## src/rtl/serial_addsub_ctrl_if.sv

```systemverilog
// Start/done handshake and operand/result bus between the issuing logic
// and the serial add/subtract sequencer.
interface serial_addsub_ctrl_if #(
  parameter int W = 16
);
  logic         start;
  logic         op;
  logic [W-1:0] a;
  logic [W-1:0] b;
  logic         ci;
  logic         busy;
  logic         done;
  logic [W-1:0] result;
  logic         cout;
  logic         ovf;

  modport master (
    output start, op, a, b, ci,
    input  busy, done, result, cout, ovf
  );

  modport slave (
    input  start, op, a, b, ci,
    output busy, done, result, cout, ovf
  );
endinterface

```

## src/rtl/serial_addsub_ctrl.sv

```systemverilog
// Wide add/subtract built from one N-bit ripple slice, stepped LSB to MSB
// over W/N clocks with the inter-slice carry kept in a register.
module serial_addsub_ctrl #(
  parameter int W = 16,
  parameter int N = 4
) (
  input  logic               clk,
  input  logic               rst,
  serial_addsub_ctrl_if.slave bus
);

  localparam int NSL = W / N;
  localparam int IW  = (NSL > 1) ? $clog2(NSL) : 1;
  localparam logic [IW-1:0] LAST_IDX = IW'(NSL - 1);

  typedef enum logic [1:0] {
    IDLE = 2'd0,
    RUN  = 2'd1,
    DONE = 2'd2
  } state_t;

  state_t        state_q, state_d;
  logic [IW-1:0] idx_q, idx_d;
  logic          carry_q, carry_d;
  logic          op_q, op_d;
  logic [W-1:0]  a_q, a_d;
  logic [W-1:0]  b_q, b_d;
  logic [W-1:0]  result_q, result_d;
  logic          cout_q, cout_d;
  logic          ovf_q, ovf_d;
  logic          slice_we;

  logic [N-1:0]  a_slices [NSL];
  logic [N-1:0]  b_slices [NSL];
  logic [N-1:0]  a_sl, y_sl, s_sl;
  logic [N:0]    chain;

  // Operand slices are muxed out of the latched words by the running index.
  generate
    for (genvar gi = 0; gi < NSL; gi++) begin : g_slice
      assign a_slices[gi] = a_q[gi*N +: N];
      assign b_slices[gi] = b_q[gi*N +: N];
      assign result_d[gi*N +: N] = (slice_we && (idx_q == IW'(gi))) ?
                                   s_sl : result_q[gi*N +: N];
    end
  endgenerate

  assign a_sl = a_slices[idx_q];
  assign y_sl = op_q ? ~b_slices[idx_q] : b_slices[idx_q];

  always_comb begin
    chain    = '0;
    s_sl     = '0;
    chain[0] = carry_q;
    for (int k = 0; k < N; k++) begin
      s_sl[k]      = a_sl[k] ^ y_sl[k] ^ chain[k];
      chain[k + 1] = (a_sl[k] & y_sl[k]) | (chain[k] & (a_sl[k] ^ y_sl[k]));
    end
  end

  always_comb begin
    state_d  = state_q;
    idx_d    = idx_q;
    carry_d  = carry_q;
    op_d     = op_q;
    a_d      = a_q;
    b_d      = b_q;
    cout_d   = cout_q;
    ovf_d    = ovf_q;
    slice_we = 1'b0;
    case (state_q)
      IDLE, DONE: begin
        if (bus.start) begin
          a_d     = bus.a;
          b_d     = bus.b;
          op_d    = bus.op;
          carry_d = bus.op ? 1'b1 : bus.ci;
          idx_d   = '0;
          state_d = RUN;
        end else begin
          state_d = IDLE;
        end
      end
      RUN: begin
        slice_we = 1'b1;
        carry_d  = chain[N];
        idx_d    = idx_q + 1'b1;
        // Flags come from the MSB slice: carry into vs. out of the top bit.
        if (idx_q == LAST_IDX) begin
          cout_d  = chain[N];
          ovf_d   = chain[N] ^ chain[N-1];
          idx_d   = '0;
          state_d = DONE;
        end
      end
      default: state_d = IDLE;
    endcase
  end

  always_ff @(posedge clk) begin
    if (rst) begin
      state_q  <= IDLE;
      idx_q    <= '0;
      carry_q  <= 1'b0;
      op_q     <= 1'b0;
      a_q      <= '0;
      b_q      <= '0;
      result_q <= '0;
      cout_q   <= 1'b0;
      ovf_q    <= 1'b0;
    end else begin
      state_q  <= state_d;
      idx_q    <= idx_d;
      carry_q  <= carry_d;
      op_q     <= op_d;
      a_q      <= a_d;
      b_q      <= b_d;
      result_q <= result_d;
      cout_q   <= cout_d;
      ovf_q    <= ovf_d;
    end
  end

  assign bus.busy   = (state_q == RUN);
  assign bus.done   = (state_q == DONE);
  assign bus.result = result_q;
  assign bus.cout   = cout_q;
  assign bus.ovf    = ovf_q;

endmodule

```

## src/flat_wrapper.sv

```systemverilog
// flat-port wrapper written by rule: the top's interface ports become plain ports
module serial_addsub_ctrl_flat 
#(
  parameter int W = 16,
  parameter int N = 4
)
  (clk, rst, bus_start, bus_op, bus_a, bus_b, bus_ci, bus_busy, bus_done, bus_result, bus_cout, bus_ovf);
  serial_addsub_ctrl_if #(.W(W)) bus_i ();
  input  logic clk;
  input  logic rst;
  input wire logic [$bits(bus_i.start)-1:0] bus_start;
  input wire logic [$bits(bus_i.op)-1:0] bus_op;
  input wire logic [$bits(bus_i.a)-1:0] bus_a;
  input wire logic [$bits(bus_i.b)-1:0] bus_b;
  input wire logic [$bits(bus_i.ci)-1:0] bus_ci;
  output wire logic [$bits(bus_i.busy)-1:0] bus_busy;
  output wire logic [$bits(bus_i.done)-1:0] bus_done;
  output wire logic [$bits(bus_i.result)-1:0] bus_result;
  output wire logic [$bits(bus_i.cout)-1:0] bus_cout;
  output wire logic [$bits(bus_i.ovf)-1:0] bus_ovf;
  assign bus_i.start = bus_start;
  assign bus_i.op = bus_op;
  assign bus_i.a = bus_a;
  assign bus_i.b = bus_b;
  assign bus_i.ci = bus_ci;
  assign bus_busy = bus_i.busy;
  assign bus_done = bus_i.done;
  assign bus_result = bus_i.result;
  assign bus_cout = bus_i.cout;
  assign bus_ovf = bus_i.ovf;
  serial_addsub_ctrl #(.W(W), .N(N)) u_core (.clk(clk), .rst(rst), .bus(bus_i));
endmodule
```

## config.mk

```make
export PLATFORM = ihp-sg13g2
export DESIGN_NAME = serial_addsub_ctrl_flat
export DESIGN_NICKNAME = d
export VERILOG_FILES = /design/src/rtl/serial_addsub_ctrl_if.sv /design/src/rtl/serial_addsub_ctrl.sv /design/src/flat_wrapper.sv
export SDC_FILE = /design/constraint.sdc
export NUM_CORES = 1
export LEC_CHECK = 0
export ABC_AREA = 1
export BUFFER_PORTS_ARGS = -buffer_cell sg13g2_buf_2
export CAP_MARGIN = 15
export CORE_AREA = 25 25 113 134
export CTS_BUF_LIST = sg13g2_buf_2
export CTS_CLUSTER_DIAMETER = 60
export CTS_CLUSTER_SIZE = 6
export DETAILED_ROUTE_END_ITERATION = 12
export DIE_AREA = 0 0 138 159
export GPL_TIMING_DRIVEN = 0
export PLACE_DENSITY_LB_ADDON = 0.05
export RECOVER_POWER = 25
export SLEW_MARGIN = 20
export SYNTH_ARGS = -nofsm -noshare
export SYNTH_HDL_FRONTEND = slang
export SYNTH_SLANG_ARGS = --single-unit
export TNS_END_PERCENT = 1
```

## constraint.sdc

```tcl
create_clock -name clk -period 1.6 [get_ports clk]
set_input_delay 0.16 -clock clk [delete_from_list [all_inputs] [get_ports clk]]
set_output_delay 0.16 -clock clk [all_outputs]
set_load 0.1 [all_outputs]
```

==> impl_metrics.csv, run 1 <==
group,metric,value,unit
outcome,status,"completed",
sta,setup_tns,0,ns
floorplan,die_y,159,µm
synth,yosysMostFrequentCell,"o21ai_1",
worst_setup_path,slowest_stage,"dfrbpq_2",
floorplan,die_w,138,µm
route,wl_per_cell,23.4,µm
floorplan,core-area,9250,µm²
synth,syn_area,4980,µm²
sta,setup_viol,0,
run,maxCapViolCount,0,
grt,grt_pass1_wl,17000,µm
route,routed_via_density,5.25,
floorplan,num_rows,28,
sta,fmax,0.639,GHz
clock_network,clockBufferDepth,2,
synth,yosys_warnings,1,
sta,finClkSkew,0.0144,ns
grt,grt_start_max_net_pins,9,
power,total_power,2.92,mW
worst_setup_path,crit_family,"simple AND/OR/NAND/NOR gates",
clock_network,cts.sinks,56,
route,vias,2415,
finish,diodes,0,
finish,nFillCells,498,
grt,grt_overflow,0,
synth,synth.avg_cell_area,16.0,µm²
finish,post-route-util,67.8,%
route,firstDrtPassIters,4,
synth,yosys.area.top_type,"dfrbpq_1",
sta,slew_violations,0,
finish,regArea,2750,µm²
worst_setup_path,end_kind,"register",
synth,synth-main-ff-cell,"dfrbpq_1",
worst_setup_path,crit_path_max_incr_delay,0.25,ns
worst_setup_path,critPathKind,"reg -> reg",
power,peakVddDrop,3070,µV
worst_setup_path,start_kind,"register",
synth,ys_ff_latch,56,
clock_network,root_buffer,"buf_2",
floorplan,start_util,53.8,%
placed_design,gp_congestion,0.470,
synth,syn-instance-count,312,
synth,yosys-top-cells-area,"dfrbpq_1 55%, o21ai_1 11%, a21oi_1 9.8%",
sta,worst_pin_slew,0.512,ns
sta,fin_crit,1.57,ns
worst_setup_path,path_cells,"inv_4 > buf_16 > nand2_2 > nor2b_2 > nor2_2 > nand3_1 > nand3_1 > a21oi_2 > o21ai_1 > nand2_2 > nand2_2 > xor2_1 > buf_4 > a21oi_2",
sta,max_slew_margin,79.6,%
sta,hold_viol,0,
grt,first_global_vias,2552,
sta,period_share,97.8,%
finish,area_delta_synth_final,25.9,%
placed_design,place_inst,438,
worst_hold_path,hp-class,"in -> reg",
placed_design,dpl.hpwl,8730,µm
route,ant_nets,0,
clock_network,cts-hold-fix-buffers,0,
route,drt_wl_total,10800,µm
finish,multi_input_area,1830,µm²
worst_setup_path,critPathMaxFanout,5,
clock_network,clk_pin_slew,0.09,ns
placed_design,io_buffer_count,56,
synth,yosys-top-cells-count,"58 x o21ai_1, 56 x dfrbpq_1, 54 x a21oi_1",
power,powerDensity,466,nW/µm²
clock_network,cts_buffers,9,
synth,yosysSeqAreaShare,55.1,%
worst_setup_path,timing.critical_path.arrival,1.71,ns
floorplan,dieArea,21900,µm²
worst_setup_path,crit_top_cell,"nand2_2",
finish,drive_gt1_share,19.3,%
floorplan,ios,57,
clock_network,cts_tree,"built",
floorplan,taps,0,
worst_setup_path,crit_required,1.74,ns
synth,ys_types,25,
finish,final_nets,499,
grt,antenna_found_initial,0,
route,drc_errors,0,
power,power_leakage,214,nW
finish,design_area,6270,µm²
clock_network,insertion_delay,0.27,ns
sta,grt_setup_unrepaired,"yes",
sta,drv_fanout,0,
synth,synth.top_cell.area_share,55.1,%
finish,fin_cells,460,
clock_network,htreeDepth,3,
route,drt-initial-drc-count,192,
worst_setup_path,worst-path-buf-inv,3,
placed_design,postPlaceCellArea,6000,µm²
grt,grt_usage,6.81,%
## through the flow
step	hold slack, ns	setup slack [ns]
6_report	0.0316	0.0350
3_5_place_dp	0.283	-0.256
3_3_place_gp	0.277	0.0351
5_1_grt	0.00276	-0.0883
2_1_floorplan	0.213	0.258
4_1_cts	0.0244	0.000617
## flip-flops by register name, summed over array words and instances, names as in the netlist
register           flops
u_core.op_q            1
u_core.bus.ovf         1
u_core.idx_q           2
u_core.state_q         2
u_core.a_q            16
u_core.b_q            16
u_core.carry_q         1
u_core.bus.cout        1
u_core.bus.result     16
## cell usage in the layout, fill, tap and decap left out
cell	Yosys	routed
nand3_1	8	8
a21oi_2	3	7
buf_1	13	50
nand3b_1	1	1
buf_8	1	3
nor2b_1	2	2
nand2b_1	2	2
buf_4	0	1
tiehi	1	56
inv_4	3	3
nand2_2	8	10
xor2_1	4	4
o21ai_1	58	58
a21oi_1	54	50
nor2b_2	2	2
a22oi_1	4	4
a221oi_1	2	2
xnor2_1	3	3
inv_2	0	2
dfrbpq_2	0	2
nor2_1	15	13
buf_2	0	52
nor2_2	3	5
nand2_1	20	18
buf_16	1	2
nor3_1	2	2
or2_1	2	2
inv_1	44	42
dfrbpq_1	56	54
## power breakdown
part	switching [mW]	total (mW)	internal [mW]
clock network	0.273	0.386	0.112
logic	0.342	0.521	0.179
registers	0.0304	2.01	1.98
## timing repair
action / 4_1_cts / 5_1_grt
resized for setup: 13 / 12
setup buffers: 8 / 7
endpoints found under the setup margin: 19 / 17
endpoints found under the hold margin: 0 / 0
pin swaps: 9 / 9
## kinds of logic after synthesis
family	after synthesis	share of synthesized area, %
buffers and inverters	62	8.75
AO/OA/AOI/OAI	121	22.7
AND/OR/NAND/NOR	65	11.2
other	1	0.146
XOR/XNOR	7	2.04
flip-flops	56	55.1
## path summary, 6_finish.rpt
path / cells after the start / endpoint / slack, ns / start
setup / recovery: 14 / u_core.bus.result[11] / 0.03 / u_core.idx_q[0]
hold / removal: 2 / u_core.idx_q[0] / 0.03 / rst
setup reg to reg: 14 / u_core.bus.result[11] / 0.03 / u_core.idx_q[0]
hold reg to reg: 2 / u_core.a_q[2] / 0.30 / u_core.a_q[2]
## final cells by class
class | instances | area share, %
plain buffers | 14 | 1.88
clock buffers | 9 | 1.30
inverters | 47 | 4.40
multi-input cells | 193 | 29.2
flip-flops and latches | 56 | 43.8
tie cells | 56 | 6.49
repair buffers | 85 | 12.9
## layer usage
layer / global-route usage [%] / wire, µm / share of wire, % / up-vias
Metal1: - / - / - / 1316
Metal2: 18.4 / 6340 / 59 / 1059
Metal3: 9.78 / 4240 / 39 / 40
Metal4: 0 / 199 / 1.8 / 0
Metal5: 0 / 0 / 0 / -
Note: power is estimated with default switching activity, not from simulation.
==> run 2: changes to the inputs <==
--- a/config.mk
+++ b/config.mk
@@ -16,7 +16,8 @@
 export DIE_AREA = 0 0 138 159
 export GPL_TIMING_DRIVEN = 0
 export PLACE_DENSITY_LB_ADDON = 0.05
-export RECOVER_POWER = 25
+export RECOVER_POWER = 50
+export SKIP_CTS_REPAIR_TIMING = 1
 export SLEW_MARGIN = 20
 export SYNTH_ARGS = -nofsm -noshare
 export SYNTH_HDL_FRONTEND = slang
==> run 2 against run 1 <==
Effect of this change:
- the flow now finishes with violations (setup timing)
- non-clock buffer count rose by 3
- first-iteration DRC count fell by 32%
- total power is 0.84% lower
- combinational power is 4.6% lower
- clock power about the same
- register-to-register slack worse by 0.04 ns
- die area unchanged
- utilization is 0.14 points lower
- largest power group unchanged
- critical path depth stayed put
- cell count up 0.65%
- global-route usage decreased by 0.067 points
- highest routed layer is now Metal5
- count of clock-buffer cells in the layout unchanged
==> impl_metrics.csv, run 2 (synthesized netlist as in run 1, its figures left out) <==
group,metric,value,unit
floorplan,ios,57,
clock_network,clockBufferDepth,2,
route,vias,2424,
route,drc_errors,0,
clock_network,cts_tree,"built",
placed_design,dpl.hpwl,8730,µm
clock_network,clk_pin_slew,0.09,ns
sta,whs,0.0313,ns
floorplan,start_util,53.8,%
finish,drive_gt1_share,20.5,%
route,routed_via_density,5.24,
grt,antenna_found_initial,0,
floorplan,num_rows,28,
worst_setup_path,timing.critical_path.arrival,1.75,ns
placed_design,gp_congestion,0.470,
floorplan,die_y,159,µm
clock_network,root_buffer,"buf_2",
clock_network,cts_buffers,9,
worst_setup_path,slowest_stage,"dfrbpq_2",
outcome,status,"complete, but fails checks",
worst_setup_path,end_kind,"register",
worst_setup_path,crit_top_cell,"nand2_2",
power,powerDensity,463,nW/µm²
power,sw_frac_of_total,21.9,%
power,p_switching,0.634,mW
route,firstDrtPassIters,4,
grt,grt_start_max_net_pins,9,
floorplan,die_w,138,µm
grt,grt_use_metal2,18.3,%
grt,busiest_layer,"Metal2",
placed_design,io_buffer_count,56,
route,drt_wl_total,10700,µm
sta,fmax,0.623,GHz
route,wl_per_cell,23.0,µm
route,drt-initial-drc-count,130,
grt,globalRoutemetal3Util,9.60,%
floorplan,taps,0,
sta,grt_setup_unrepaired,"yes",
sta,period_share,100,%
sta,hold_viol,0,
grt,grt_pass1_wl,16800,µm
grt,grt_usage,6.74,%
placed_design,dp_slack,-0.256,ns
power,peakVddDrop,5500,µV
worst_setup_path,worst-path-buf-inv,2,
worst_setup_path,path_cells,"buf_1 > buf_1 > nor2_1 > nor2_1 > nand2_2 > nand2_1 > nand2_2 > nand3_1 > a21oi_2 > o21ai_1 > nand2_2 > nand2_2 > xor2_1 > a21oi_1",
clock_network,insertion_delay,0.27,ns
floorplan,core-area,9250,µm²
finish,final_nets,502,
power,p_int,2.26,mW
worst_hold_path,hp-class,"in -> reg",
sta,max_slew_margin,81.4,%
worst_setup_path,crit_family,"simple AND/OR/NAND/NOR gates",
sta,setup_viol,1,
finish,final_cell_mix,"66 x buf_2, 58 x o21ai_1, 56 x tiehi",
route,ant_nets,0,
sta,setup_tns,-0.00403,ns
sta,worst_pin_slew,0.466,ns
power,combPwrFrac,17.2,%
worst_setup_path,crit_path_max_incr_delay,0.25,ns
sta,drv_fanout,0,
sta,fin_crit,1.60,ns
outcome,violations,"setup timing",
finish,area_delta_synth_final,25.7,%
power,seqPwrFrac,69.5,%
sta,worst_slack,-0.00403,ns
run,maxCapViolCount,0,
grt,grt_overflow,0,
finish,diodes,0,
grt,metal4_usage,0,%
clock_network,htreeDepth,3,
clock_network,cts.sinks,56,
power,power_leakage,213,nW
power,clkPwrFrac,13.3,%
worst_setup_path,crit_required,1.74,ns
grt,first_global_vias,2527,
sta,slew_violations,0,
worst_setup_path,critPathMaxFanout,4,
worst_setup_path,critPathKind,"reg -> reg",
worst_setup_path,start_kind,"register",
sta,finClkSkew,0.0129,ns
worst_setup_path,r2r_slack,-0.004,ns
finish,final_common_cell,"buf_2",
floorplan,dieArea,21900,µm²
-- run 2: final cells by class --
| class | instances | area, µm² |
|---|---|---|
| inverter | 47 | 274 |
| buffer | 14 | 118 |
| sequential | 56 | 2750 |
| timing repair buffer | 88 | 826 |
| tie | 56 | 406 |
| multi-input combinational | 193 | 1800 |
| fill | 496 | 2990 |
| clock buffer | 9 | 81.6 |
-- run 2: per-layer routing --
metal | routed length [µm] | vias to the layer above
Metal5 | 7 | -
Metal4 | 197 | 2
Metal3 | 4190 | 43
Metal2 | 6270 | 1059
Metal1 | - | 1320
-- run 2: metrics by stage --
step | cell area (µm²) | utilization [%] | instances | power [mW]
final | 6250 | 67.6 | 463 | 2.89
after global routing | 6250 | 67.6 | 463 | 3.01
after CTS | 6080 | 65.7 | 447 | 2.87
after detailed placement | 6000 | 64.9 | 438 | 2.51
after global placement | 5890 | 63.7 | 423 | 2.49
after floorplan | 5380 | - | 367 | 2.36
-- run 2: power by group through the flow --
stage / registers, mW / logic [mW] / clock network [mW]
final: 2.01 / 0.497 / 0.386
after global routing: 2.01 / 0.552 / 0.446
after CTS: 2.01 / 0.464 / 0.397
after detailed placement: 2.05 / 0.462 / 0
after global placement: 2.05 / 0.441 / 0
after floorplan: 2.10 / 0.261 / 0
-- run 2: path summary, 6_finish.rpt --
path	from	end	depth (start not counted)
hold / removal	rst	u_core.idx_q[0]	2
hold reg to reg	u_core.a_q[4]	u_core.a_q[4]	2
setup / recovery	u_core.idx_q[0]	u_core.bus.result[11]	14
setup reg to reg	u_core.idx_q[0]	u_core.bus.result[11]	14
==> run 3: changes to the inputs <==
--- a/config.mk
+++ b/config.mk
@@ -8,12 +8,14 @@
 export ABC_AREA = 1
 export BUFFER_PORTS_ARGS = -buffer_cell sg13g2_buf_2
 export CAP_MARGIN = 15
-export CORE_AREA = 25 25 113 134
+export CELL_PAD_IN_SITES_DETAIL_PLACEMENT = 0
+export CELL_PAD_IN_SITES_GLOBAL_PLACEMENT = 2
+export CORE_AREA = 25 25 132 157
 export CTS_BUF_LIST = sg13g2_buf_2
 export CTS_CLUSTER_DIAMETER = 60
 export CTS_CLUSTER_SIZE = 6
 export DETAILED_ROUTE_END_ITERATION = 12
-export DIE_AREA = 0 0 138 159
+export DIE_AREA = 0 0 157 182
 export GPL_TIMING_DRIVEN = 0
 export PLACE_DENSITY_LB_ADDON = 0.05
 export RECOVER_POWER = 50
==> run 3 against run 2 <==
Effect of this change:
- the flow still finishes with violations (setup timing)
- final area is 0.20% higher
- register-to-register slack worse by 0.04 ns
- hold slack improved by 0.046 ns
- clock power increased by 7.0%
- die area rose by 30%
- critical endpoint is now u_core.bus.result[7]
- highest routed layer is now Metal4
==> impl_metrics.csv, run 3 (synthesized netlist as in run 1, its figures left out) <==
group,metric,value,unit
clock_network,clockBufferDepth,2,
sta,worst_pin_slew,0.518,ns
clock_network,htreeDepth,3,
route,drt-initial-drc-count,125,
power,sw_frac_of_total,22.9,%
sta,setup_tns,-0.171,ns
worst_setup_path,slowest_stage,"dfrbpq_2",
clock_network,cts.sinks,56,
route,ant_nets,0,
worst_setup_path,worstRegToRegCells,14,
worst_setup_path,crit_path_max_incr_delay,0.23,ns
worst_setup_path,start_kind,"register",
grt,grt_pass1_wl,17600,µm
route,vias,2419,
worst_setup_path,critPathMaxFanout,8,
floorplan,start_util,36.3,%
route,drc_errors,0,
worst_setup_path,path_cells,"buf_16 > buf_16 > nand2_2 > nor2b_2 > nor2_2 > nand3_1 > nand3_1 > a21oi_2 > o21ai_1 > nand2_2 > nand2_2 > xor2_1 > buf_2 > a21oi_2",
grt,first_global_vias,2517,
sta,hold_viol,0,
finish,final_nets,500,
sta,worst_slack,-0.0480,ns
sta,slew_violations,0,
sta,setup_viol,5,
worst_setup_path,timing.critical_path.arrival,1.79,ns
placed_design,postPlaceCellArea,6000,µm²
power,power_leakage,482,nW
floorplan,ios,57,
placed_design,gp_congestion,0.496,
finish,drive_gt1_share,16.5,%
worst_setup_path,crit_required,1.75,ns
grt,grt_start_max_net_pins,9,
sta,max_slew_margin,79.3,%
worst_hold_path,whs_path_depth,3,
finish,fin_cells,461,
sta,fmax,0.607,GHz
power,p_switching,0.669,mW
worst_setup_path,end_kind,"register",
clock_network,root_buffer,"buf_2",
sta,fin_crit,1.65,ns
floorplan,core-area,13700,µm²
route,wl_per_cell,25.7,µm
power,combPwrFrac,17.2,%
power,seqPwrFrac,68.6,%
floorplan,die_y,182,µm
worst_hold_path,hp-class,"in -> reg",
clock_network,cts_buffers,9,
grt,grt_overflow,0,
sta,drv_fanout,0,
floorplan,die_w,157,µm
worst_setup_path,crit_top_cell,"nand2_2",
power,powerDensity,467,nW/µm²
worst_setup_path,critPathKind,"reg -> reg",
grt,grt_usage,5.79,%
placed_design,io_buffer_count,56,
clock_network,insertion_delay,0.28,ns
floorplan,dieArea,28600,µm²
outcome,status,"complete, but fails checks",
run,maxCapViolCount,0,
placed_design,dpl.hpwl,9540,µm
power,clkPwrFrac,14.1,%
sta,finClkSkew,0.0140,ns
power,peakVddDrop,5810,µV
power,p_int,2.26,mW
finish,post-route-util,45.8,%
placed_design,place_inst,438,
outcome,violations,"setup timing",
sta,grt_setup_unrepaired,"yes",
clock_network,cts_tree,"built",
grt,antenna_found_initial,0,
finish,area_delta_synth_final,25.9,%
finish,diodes,0,
floorplan,num_rows,34,
route,routed_via_density,5.25,
floorplan,taps,0,
finish,final_common_cell,"o21ai_1",
clock_network,clk_pin_slew,0.09,ns
sta,whs,0.0772,ns
finish,final_cell_mix,"58 x o21ai_1, 57 x buf_1, 56 x tiehi",
sta,period_share,103,%
route,drt_wl_total,11900,µm
route,firstDrtPassIters,4,
finish,design_area,6270,µm²
run 3: power by group through the flow:
| stage | clock (mW) | sequential [mW] | combinational [mW] |
|---|---|---|---|
| finish | 0.413 | 2.01 | 0.504 |
| global route | 0.486 | 2.01 | 0.560 |
| CTS | 0.436 | 2.00 | 0.476 |
| detailed placement | 0 | 2.05 | 0.473 |
| global placement | 0 | 2.05 | 0.458 |
| floorplan | 0 | 2.10 | 0.261 |
run 3: path summary, 6_finish.rpt:
path | start | to | slack (ns)
max | u_core.idx_q[1] | u_core.bus.result[7] | -0.05
min | bus_a[12] | u_core.a_q[12] | 0.08
max reg2reg | u_core.idx_q[1] | u_core.bus.result[7] | -0.05
min reg2reg | u_core.bus.result[12] | u_core.bus.result[12] | 0.30
run 3: metal layers:
metal	GRT usage (%)	wire length, µm
Metal2	14.8	6620
Metal3	8.90	5090
Metal4	0	138
Metal5	0	0
run 3: final cells by class:
class | instances | area [µm²]
buffer | 15 | 163
clock buffer | 9 | 81.6
fill | 882 | 7430
inverter | 47 | 274
multi-input combinational | 193 | 1800
sequential | 56 | 2750
tie | 56 | 406
timing repair buffer | 85 | 791
run 3: stage by stage:
stage          setup WS [ns]  power, mW
2_1_floorplan          0.258       2.36
3_3_place_gp         -0.0796       2.51
3_5_place_dp          -0.354       2.53
4_1_cts               -0.402       2.92
5_1_grt               -0.145       3.05
6_report             -0.0480       2.92
run 3: worst max-delay path: cells and delay by family (launching register included):
family / cells / cell delay [ns]
AO/OA/AOI/OAI: 3 / 0.31
XOR/XNOR: 1 / 0.10
buffers and inverters: 3 / 0.27
flip-flops: 1 / 0.23
AND/OR/NAND/NOR: 7 / 0.59
